**config.mk**
```make
export PLATFORM = asap7
export DESIGN_NAME = plca_txop_claim_table
export DESIGN_NICKNAME = d
export VERILOG_FILES = /design/src/rtl/plca_txop_claim_table.sv
export SDC_FILE = /design/constraint.sdc
export NUM_CORES = 1
export LEC_CHECK = 0
export ABC_AREA = 1
export ABC_CLOCK_PERIOD_IN_PS = 500
export BUFFER_PORTS_ARGS = -buffer_cell BUFx2_ASAP7_75t_R
export CAP_MARGIN = 20
export CORE_MARGIN = 1
export CORE_UTILIZATION = 40
export CORNER = BC
export CTS_CLUSTER_SIZE = 8
export DETAILED_ROUTE_END_ITERATION = 10
export GPL_TIMING_DRIVEN = 0
export PLACE_DENSITY = 0.64
export SLEW_MARGIN = 10
export SYNTH_ARGS = -nofsm -noshare
export SYNTH_HDL_FRONTEND = slang
export SYNTH_SLANG_ARGS = --single-unit
```
**constraint.sdc**
```tcl
# times in ps, capacitances in fF
create_clock -name clk -period 500 [get_ports clk]
set_input_delay 50 -clock clk [delete_from_list [all_inputs] [get_ports clk]]
set_output_delay 50 -clock clk [all_outputs]
set_load 1 [all_outputs]
```
**src/rtl/plca_txop_claim_table.sv**
```systemverilog
// PLCA TXOP ownership table: FREE/SOFT/HARD claim per TXOP ID, highest-HARD tracking, free-ID scan.
// Optional macro PLCA_TXOP_RANDOM_PICK_EN: LFSR-chosen start ID for the PICK_FREE scan.
`timescale 1ns/1ps
module plca_txop_claim_table #(
   parameter int NODE_CNT = 32,
   parameter int ID_W     = 8
) (
   input  logic            clk,
   input  logic            reset,
   input  logic            cmd_valid,
   output logic            cmd_ready,
   input  logic [2:0]      cmd_op,
   input  logic [ID_W-1:0] cmd_id,
   output logic            rsp_valid,
   output logic            rsp_found,
   output logic [ID_W-1:0] rsp_id,
   input  logic [ID_W-1:0] query_id,
   output logic            hard_claiming,
   output logic            soft_claiming,
   output logic [ID_W-1:0] max_hard_claim,
   output logic            busy
);

   localparam int IDX_W = (NODE_CNT > 2) ? $clog2(NODE_CNT) : 1;
   localparam logic [ID_W-1:0] ONE_ID    = ID_W'(1);
   localparam logic [ID_W-1:0] LAST_ID   = ID_W'(NODE_CNT - 1);
   localparam logic [ID_W-1:0] SCAN_LAST = ID_W'(NODE_CNT - 2);

   localparam logic [1:0] E_FREE = 2'd0;
   localparam logic [1:0] E_SOFT = 2'd1;
   localparam logic [1:0] E_HARD = 2'd2;

   localparam logic [2:0] OP_CLEAR_TABLE = 3'd0;
   localparam logic [2:0] OP_CLEAR_SOFT  = 3'd1;
   localparam logic [2:0] OP_SET_SOFT    = 3'd2;
   localparam logic [2:0] OP_SET_HARD    = 3'd3;
   localparam logic [2:0] OP_RELEASE     = 3'd4;
   localparam logic [2:0] OP_PICK_FREE   = 3'd5;

   typedef enum logic [1:0] {ST_IDLE, ST_SCAN_FREE, ST_SCAN_MAX} state_t;

   // Handshake: a command is taken on the edge where cmd_valid && cmd_ready; the
   // requester must hold it while cmd_ready is low. rsp_valid is a one-cycle pulse.
   state_t           state_q, state_d;
   logic [1:0]       tbl [NODE_CNT];
   logic [ID_W-1:0]  scan_ptr;
   logic [ID_W-1:0]  scan_cnt;
   logic [ID_W-1:0]  start_id;
   logic             accept;
   logic             cmd_id_ok, query_ok;
   logic [IDX_W-1:0] cmd_idx, query_idx, scan_idx;
   logic             release_scan, free_hit, hard_hit;

   assign cmd_id_ok    = (cmd_id != '0) && (cmd_id <= LAST_ID);
   assign query_ok     = (query_id != '0) && (query_id <= LAST_ID);
   assign cmd_idx      = cmd_id[IDX_W-1:0];
   assign query_idx    = query_id[IDX_W-1:0];
   assign scan_idx     = scan_ptr[IDX_W-1:0];
   assign free_hit     = (tbl[scan_idx] == E_FREE);
   assign hard_hit     = (tbl[scan_idx] == E_HARD);
   // Releasing the current maximum leaves a hole only a downward search can resolve.
   assign release_scan = cmd_id_ok && (tbl[cmd_idx] == E_HARD) &&
                         (cmd_id == max_hard_claim) && (cmd_id > ONE_ID);

`ifdef PLCA_TXOP_RANDOM_PICK_EN
   logic [7:0]      lfsr_q;
   logic [ID_W-1:0] lfsr_id;

   always_ff @(posedge clk) begin
      if (reset) lfsr_q <= 8'h01;
      else       lfsr_q <= {1'b0, lfsr_q[7:1]} ^ (lfsr_q[0] ? 8'hB8 : 8'h00);
   end

   always_comb begin
      lfsr_id = '0;
      for (int b = 0; b < ID_W && b < 8; b++) lfsr_id[b] = lfsr_q[b];
   end

   assign start_id = ((lfsr_id == '0) || (lfsr_id > LAST_ID)) ? ONE_ID : lfsr_id;
`else
   assign start_id = ONE_ID;
`endif

   always_ff @(posedge clk) begin
      if (reset) state_q <= ST_IDLE;
      else       state_q <= state_d;
   end

   always_comb begin
      state_d = state_q;
      case (state_q)
         ST_IDLE: begin
            if (accept) begin
               if (cmd_op == OP_PICK_FREE)                     state_d = ST_SCAN_FREE;
               else if (cmd_op == OP_RELEASE && release_scan)  state_d = ST_SCAN_MAX;
            end
         end
         ST_SCAN_FREE: if (free_hit || scan_cnt == SCAN_LAST) state_d = ST_IDLE;
         ST_SCAN_MAX:  if (hard_hit || scan_ptr == ONE_ID)     state_d = ST_IDLE;
         default:      state_d = ST_IDLE;
      endcase
   end

   always_comb begin
      cmd_ready = (state_q == ST_IDLE);
      busy      = (state_q != ST_IDLE);
      accept    = cmd_valid && (state_q == ST_IDLE);
   end

   always_ff @(posedge clk) begin
      if (reset) begin
         for (int i = 0; i < NODE_CNT; i++) tbl[i] <= E_FREE;
         max_hard_claim <= '0;
         rsp_valid      <= 1'b0;
         rsp_found      <= 1'b0;
         rsp_id         <= '0;
         hard_claiming  <= 1'b0;
         soft_claiming  <= 1'b0;
         scan_ptr       <= '0;
         scan_cnt       <= '0;
      end else begin
         rsp_valid     <= 1'b0;
         rsp_found     <= 1'b0;
         rsp_id        <= '0;
         hard_claiming <= query_ok && (tbl[query_idx] == E_HARD);
         soft_claiming <= query_ok && (tbl[query_idx] == E_SOFT);
         case (state_q)
            ST_IDLE: begin
               if (accept) begin
                  case (cmd_op)
                     OP_CLEAR_TABLE: begin
                        for (int i = 0; i < NODE_CNT; i++) tbl[i] <= E_FREE;
                        max_hard_claim <= '0;
                        rsp_valid      <= 1'b1;
                     end
                     OP_CLEAR_SOFT: begin
                        for (int i = 0; i < NODE_CNT; i++)
                           if (tbl[i] == E_SOFT) tbl[i] <= E_FREE;
                        rsp_valid <= 1'b1;
                     end
                     OP_SET_SOFT: begin
                        if (cmd_id_ok && tbl[cmd_idx] == E_FREE) tbl[cmd_idx] <= E_SOFT;
                        rsp_valid <= 1'b1;
                     end
                     OP_SET_HARD: begin
                        if (cmd_id_ok) begin
                           tbl[cmd_idx] <= E_HARD;
                           if (cmd_id > max_hard_claim) max_hard_claim <= cmd_id;
                        end
                        rsp_valid <= 1'b1;
                     end
                     OP_RELEASE: begin
                        if (cmd_id_ok) tbl[cmd_idx] <= E_FREE;
                        if (release_scan) begin
                           scan_ptr <= cmd_id - ONE_ID;
                        end else begin
                           rsp_valid <= 1'b1;
                           if (cmd_id_ok && tbl[cmd_idx] == E_HARD && cmd_id == max_hard_claim)
                              max_hard_claim <= '0;
                        end
                     end
                     OP_PICK_FREE: begin
                        scan_ptr <= start_id;
                        scan_cnt <= '0;
                     end
                     default: rsp_valid <= 1'b1;
                  endcase
               end
            end
            ST_SCAN_FREE: begin
               if (free_hit) begin
                  rsp_valid <= 1'b1;
                  rsp_found <= 1'b1;
                  rsp_id    <= scan_ptr;
               end else if (scan_cnt == SCAN_LAST) begin
                  rsp_valid <= 1'b1;
               end else begin
                  scan_ptr <= (scan_ptr == LAST_ID) ? ONE_ID : scan_ptr + ONE_ID;
                  scan_cnt <= scan_cnt + ONE_ID;
               end
            end
            ST_SCAN_MAX: begin
               if (hard_hit) begin
                  max_hard_claim <= scan_ptr;
                  rsp_valid      <= 1'b1;
               end else if (scan_ptr == ONE_ID) begin
                  max_hard_claim <= '0;
                  rsp_valid      <= 1'b1;
               end else begin
                  scan_ptr <= scan_ptr - ONE_ID;
               end
            end
            default: ;
         endcase
      end
   end

endmodule
```
==> results of run 1 <==
## cells by family after synthesis
kind of cell | share of synthesized area
AOI/OAI and AO/OA | 0.340
and+or+nand+nor | 0.312
buffers and inverters | 0.111
DFF | 0.221
xor gates and xnor gates | 0.0150
adders and majority gates | 0.000946
## final timing paths
path,from,endpoint,slack [ps],cells past startpoint
worst max-delay path,register,register,183,16
worst min-delay path,reset,scan_ptr[5]$_SDFFE_PP0P_,11,2
worst max register to register,register,register,183,16
worst min register to register,tbl[5][1]$_SDFFCE_PN0P_,tbl[5][1]$_SDFFCE_PN0P_,43,1
## placed cells by master, fill, tap and decap left out, types with 3 or more instances in the layout
master | synthesis | routed
OA211x2 | 3 | 3
OA21x2 | 35 | 35
NAND3x1 | 80 | 80
NOR2x2 | 5 | 5
NOR3x1 | 5 | 5
OR2x2 | 6 | 6
INVx2 | 9 | 9
BUFx3 | 18 | 18
XOR2x2 | 10 | 10
NAND2x2 | 6 | 6
BUFx2 | 32 | 71
AND2x2 | 25 | 25
AOI21x1 | 89 | 89
INVx1 | 161 | 161
INVx3 | 2 | 3
BUFx12f | 3 | 3
AO221x1 | 17 | 17
AND3x1 | 61 | 61
AOI22x1 | 11 | 11
DFFHQNx1 | 105 | 105
BUFx5 | 7 | 7
OR4x1 | 12 | 12
NAND2x1 | 84 | 84
AO21x1 | 94 | 94
AOI221x1 | 6 | 6
NOR2x1 | 121 | 121
BUFx6f | 8 | 8
OAI22x1 | 7 | 7
XNOR2x2 | 3 | 3
OAI21x1 | 151 | 151
BUFx4 | 5 | 14
## registers in the layout, indices dropped and copies added, names as in the netlist, named ones only
signal and flops:
rsp_id 8, scan_cnt 8, scan_ptr 8, rsp_valid 1
soft_claiming 1, hard_claiming 1, max_hard_claim 8, state_q 2
rsp_found 1, tbl 62
## routing by layer
metal  track usage  vias to the layer above
M7               0                        -
M6               0                        0
M5          0.0173                        2
M4          0.0255                       76
M3           0.201                      730
M2           0.268                     6118
M1               -                     4117
## cell type report
| cell class | count | share of cell area |
|---|---|---|
| clock buffers | 9 | 0.00620 |
| inverters | 173 | 0.0528 |
| clock inverters | 7 | 0.0113 |
| multi-input cells | 843 | 0.625 |
| flip-flops and latches | 105 | 0.207 |
| well taps | 136 | 0.0268 |
| repair buffers | 39 | 0.0192 |
| plain buffers | 76 | 0.0515 |
## through the flow
stage          utilization  worst slack, ps  cell area [um^2]  hold WS [ps]
6_report             0.434              183               148          10.6
5_1_grt              0.434              173               148          9.30
4_1_cts              0.434              189               148          9.94
3_5_place_dp         0.427              168               145          41.6
3_3_place_gp         0.427              169               145          42.1
2_1_floorplan            -              217               139          38.2
## power by group through the flow
stage / Combinational [mW] / Sequential [mW] / Clock [mW]
2_1_floorplan: 0.266 / 0.348 / 0
5_1_grt: 0.325 / 0.337 / 0.204
4_1_cts: 0.313 / 0.336 / 0.196
6_report: 0.314 / 0.336 / 0.194
3_3_place_gp: 0.311 / 0.349 / 0
3_5_place_dp: 0.312 / 0.349 / 0
## critical path, cell delays in order (launching register included)
cell	delay, ps
DFFHQNx1	40
BUFx4f	18
INVx2	8
BUFx6f	17
BUFx6f	19
NOR2x1	10
OAI21x1	12
AOI21x1	10
OAI21x1	12
NAND2x1	14
NAND2x1	12
NAND2x1	20
OAI21x1	24
NAND2x1	10
NAND2x1	38
OAI21x1	15
AOI21x1	12
==> flow_metrics.tcl, run 1 <==
set metrics [dict create \
    die_w_um 20.6 \
    skew_ps 5.46 \
    timing.slew.headroom 0.732 \
    detail_route.first_pass.iterations 4 \
    finalSetupViolCount 0 \
    numCtsBuffers 9 \
    p_leak_nw 92.7 \
    ios 44 \
    cts_tree "built" \
    synth.distinct_cells 42 \
    tns_ps 0 \
    netlist.top_cell.by_area "DFFHQNx1" \
    syn_inst 1197 \
    internal_power_uw 493 \
    globalplace.congestion 0.665 \
    outcome "finished clean" \
    hpwl_um 2950 \
    crit_arrival_ps 359 \
    finalCritPeriodShare 0.635 \
    crit_required_ps 541 \
    crit_type "reg2reg" \
    peakVddDrop_v 0.00207 \
    drive_gt1_frac 0.190 \
    place_inst 1372 \
    netSwitchingFraction 0.415 \
    netlist_top_cells_count "INVx1, OAI21x1, NOR2x1" \
    combPwrFrac 0.372 \
    port_buffers 39 \
    async_flop_share 0 \
    timing.fmax_mhz 3150 \
    endpoint_kind "register" \
    slew_viol_final 0 \
    cts_sinks 105 \
    grt_pass1_vias 9379 \
    cap_viol_max_count 0 \
    clockBufferDepth 2 \
    rows 68 \
    clk_latency_ps 55 \
    worstPathMaxFanout 10 \
    ctsResizeCount 0 \
    wl_m3_um 1750 \
    power_density_nw_per_um2 5690 \
    ys_seq_area_frac 0.221 \
    grt_use_total 0.106 \
    start_util 0.407 \
    coreArea_um2 341 \
    p_clk_frac 0.229 \
    post-route-min-period_ps 318 \
    yosys_warnings 1 \
    ys.flop_type "DFFHQNx1" \
    routed-wl-m4_um 414 \
    power_uw 843 \
    rsz0062_at_grt "no" \
    synth.most_common_cell "INVx1" \
    grt_pass1_wl_um 5540 \
    n_antenna_cell 0 \
    gr-total-overflow 0 \
    syn-num-nets 1219 \
    antenna_left 0 \
    setup.worst_path.start_class "register" \
    die-area_um2 425 \
    syn_area_per_cell_um2 0.116 \
    power_switching_uw 350 \
    chipHeight_um 20.6 \
    netlist.area_leader.share 0.221 \
    area_growth_pct 6.78 \
    tightest_slew_ps 85.7 \
    nFillCells 1740 \
    cts-root-buf "BUFx4" \
    totalWireLength_um 3780 \
    clkTransAtPathRegs_ps 26 \
    hp-class "in2reg" \
    drt-m2-wl_um 1550 \
    hold_viol 0 \
    finalNetCount 1269 \
    drt_iter0_drc 224 \
    grt_max_degree 21 \
    routedWlPerCell_um 2.72 \
    synth_seq_cells 105 \
    hold_buffers 0 \
    drcViolationCount 0 \
    dr_total_vias 11000 \
    vias_per_cell 7.96 \
    multiInputGateArea_um2 92.6 \
    netlist_area_um2 139 \
    cts_setup_buffers 0 \
    htree_num_levels 3 \
    pwr-share-seq 0.398 \
    regArea_um2 30.6 \
    fin_cells 1388 \
    ys_top_cells_by_area "DFFHQNx1, OAI21x1, NAND3x1" \
]
Power figures use the tool's default switching activity.
==> run 2: changes to the inputs <==
--- a/config.mk
+++ b/config.mk
@@ -5,8 +5,8 @@
 export SDC_FILE = /design/constraint.sdc
 export NUM_CORES = 1
 export LEC_CHECK = 0
-export ABC_AREA = 1
-export ABC_CLOCK_PERIOD_IN_PS = 500
+export ABC_AREA = 0
+export ABC_CLOCK_PERIOD_IN_PS = 264
 export BUFFER_PORTS_ARGS = -buffer_cell BUFx2_ASAP7_75t_R
 export CAP_MARGIN = 20
 export CORE_MARGIN = 1
@@ -15,7 +15,7 @@
 export CTS_CLUSTER_SIZE = 8
 export DETAILED_ROUTE_END_ITERATION = 10
 export GPL_TIMING_DRIVEN = 0
-export PLACE_DENSITY = 0.64
+export PLACE_DENSITY = 0.66
 export SLEW_MARGIN = 10
 export SYNTH_ARGS = -nofsm -noshare
 export SYNTH_HDL_FRONTEND = slang
==> constraint.sdc (replaced) <==
# times in ps, capacitances in fF
create_clock -name clk -period 264 [get_ports clk]
set_input_delay 26.4 -clock clk [delete_from_list [all_inputs] [get_ports clk]]
set_output_delay 26.4 -clock clk [all_outputs]
set_load 1 [all_outputs]
==> flow_metrics.tcl, run 2 <==
set metrics [dict create \
    endpoint_kind "register" \
    crit_type "reg2reg" \
    hp-class "in2reg" \
    wl_m3_um 1630 \
    rows 63 \
    place_ws_ps -59.9 \
    cap_viol_max_count 0 \
    final_cell_area_um2 138 \
    port_buffers 36 \
    hp-start "query_id[4]" \
    htree_num_levels 3 \
    numCtsBuffers 9 \
    post-route-min-period_ps 313 \
    netlist.area_leader.share 0.255 \
    finalCritPeriodShare 1.19 \
    chipHeight_um 19.3 \
    power_density_nw_per_um2 10300 \
    power_mw 1.42 \
    rsz0062_at_grt "yes" \
    antenna_left 0 \
    setup_ws_ps -49.3 \
    crit_arrival_ps 366 \
    detail_route.first_pass.iterations 4 \
    grt_pass1_vias 8780 \
    clkTransAtPathRegs_ps 28 \
    coreArea_um2 294 \
    ys_top_cells_by_area "DFFHQNx1, AO21x1, AOI211x1" \
    reg2reg_depth 11 \
    routed-wl-m4_um 357 \
    clk_latency_ps 55 \
    crit_buf_inv 2 \
    grt_pass1_wl_um 4990 \
    drt-m2-wl_um 1310 \
    drcViolationCount 0 \
    place_area_um2 128 \
    syn-num-nets 1036 \
    ios 44 \
    ys.flop_type "DFFHQNx1" \
    timing.fmax_mhz 3190 \
    worstPathMaxFanout 10 \
    async_flop_share 0 \
    crit_chain "BUFx2 -> AND2x2 -> OA211x2 -> AO21x1 -> OA211x2 -> OR3x2 -> OA211x2 -> OR4x2 -> BUFx6f -> AO221x2 -> AND3x1" \
    cts_tree "built" \
    setup.worst_path.start_class "register" \
    cts_sinks 105 \
    die_w_um 19.3 \
    min_to "hard_claiming$_SDFF_PP0_" \
    n_antenna_cell 0 \
    ys_seq_area_frac 0.255 \
    syn_area_per_cell_um2 0.118 \
    outcome "finished, violations left" \
    dr_total_vias 10200 \
    tightest_slew_ps 65.5 \
    routedWlPerCell_um 2.72 \
    start_util 0.409 \
    peakVddDrop_v 0.00343 \
    die-area_um2 374 \
    p_leak_nw 97.0 \
    vias_per_cell 8.22 \
    hold_viol 0 \
    gr-total-overflow 0 \
    final_common_cell "AO21x1" \
    whs_ps 4.17 \
    crit_required_ps 317 \
    layout_common_cells "AO21x1, INVx1, NAND2x1" \
    yosys_warnings 1 \
    netlist.top_cell.by_area "DFFHQNx1" \
    finalNetCount 1137 \
    clockBufferDepth 2 \
    timing.critical_path.mode_cell "OA211x2" \
    netlist_top_cells_count "AO21x1, NAND2x1, INVx1" \
    largest_reg_flops 62 \
    finalSetupViolCount 102 \
    synth.distinct_cells 44 \
    place_inst 1176 \
    r2r_slack_ps -49 \
    violations "negative setup slack" \
    area_growth_pct 14.7 \
    holdPathStages 4 \
    cts-root-buf "BUFx4" \
    syn_inst 1014 \
    drt_iter0_drc 282 \
    synth.most_common_cell "AO21x1" \
    drive_gt1_frac 0.383 \
    hpwl_um 2500 \
    synth_seq_cells 105 \
    worst_path_max_delay_cell "DFFHQNx1" \
    netlist_area_um2 120 \
    cpPeakStageDelay_ps 41 \
    totalWireLength_um 3390 \
    cp_top_family "compound AO/OA/AOI/OAI gates" \
    globalplace.congestion 0.625 \
    timing.slew.headroom 0.795 \
    grt_max_degree 20 \
    slew_viol_final 0 \
    skew_ps 5.50 \
    r2r_end "max_hard_claim[2]$_SDFFE_PP0P_" \
    grt_use_total 0.109 \
    fin_cells 1246 \
    largest_register "tbl" \
]
## run 2: worst max-delay path by stage
stage                                                end  slack [ps]  cells past startpoint
final                     max_hard_claim[2]$_SDFFE_PP0P_         -49                     11
after global routing      max_hard_claim[1]$_SDFFE_PP0P_         -53                     11
after CTS                 max_hard_claim[3]$_SDFFE_PP0P_         -49                     12
after detailed placement  max_hard_claim[7]$_SDFFE_PP0P_         -60                     13
after global placement    max_hard_claim[7]$_SDFFE_PP0P_         -59                     13
after floorplan           max_hard_claim[7]$_SDFFE_PP0P_         -36                     13
## run 2: cell type report
cell class / count / area (um^2)
fillers: 1542 / 156
repair buffers: 91 / 8.43
multi-input cells: 716 / 78.9
flip-flops and latches: 105 / 30.8
well taps: 126 / 3.67
plain buffers: 85 / 8.62
inverters: 107 / 4.75
clock buffers: 11 / 1.47
clock inverters: 5 / 1.21
## run 2: layer usage
layer | global-route usage | share of wire
M3 | 0.218 | 0.48
M2 | 0.262 | 0.39
M7 | 0 | 0
M6 | 0 | 0.00059
M5 | 0.0245 | 0.025
M4 | 0.0255 | 0.11
## run 2: worst min-delay path, cell delays in order
cell     delay, ps
BUFx2           14
OA21x2          18
NAND2x1          8
NOR2x1           6
## run 2: metrics by stage
step | util | TNS [ps]
after detailed placement | 0.437 | -3886
after floorplan | - | -604
after global routing | 0.469 | -2888
after CTS | 0.467 | -1945
final | 0.469 | -2358
after global placement | 0.437 | -3867
## run 2: power breakdown
part,internal [mW],leakage (nW),switching [mW]
Combinational,0.187,77.3,0.201
Clock,0.162,1.74,0.245
Sequential,0.614,17.9,0.0122
Total,0.963,97.0,0.458
## run 2: kinds of logic (layout without fill, tap and decap cells)
group,Yosys count,after routing,synth area share
xor gates and xnor gates,13,13,0.0174
AOI/OAI and AO/OA,366,366,0.364
adders and majority gates,3,3,0.00328
DFF,105,105,0.255
buffers and inverters,193,299,0.104
and+or+nand+nor,334,334,0.257
## run 2: what timing repair did
item / CTS / global route
endpoints found under the setup margin: 98 / 102
setup buffers: 37 / 3
gates resized for setup: 55 / 7
hold buffers: 2 / 0
pin swaps: 13 / 8
hold endpoints to repair: 1 / 0
cloned: 10 / 3
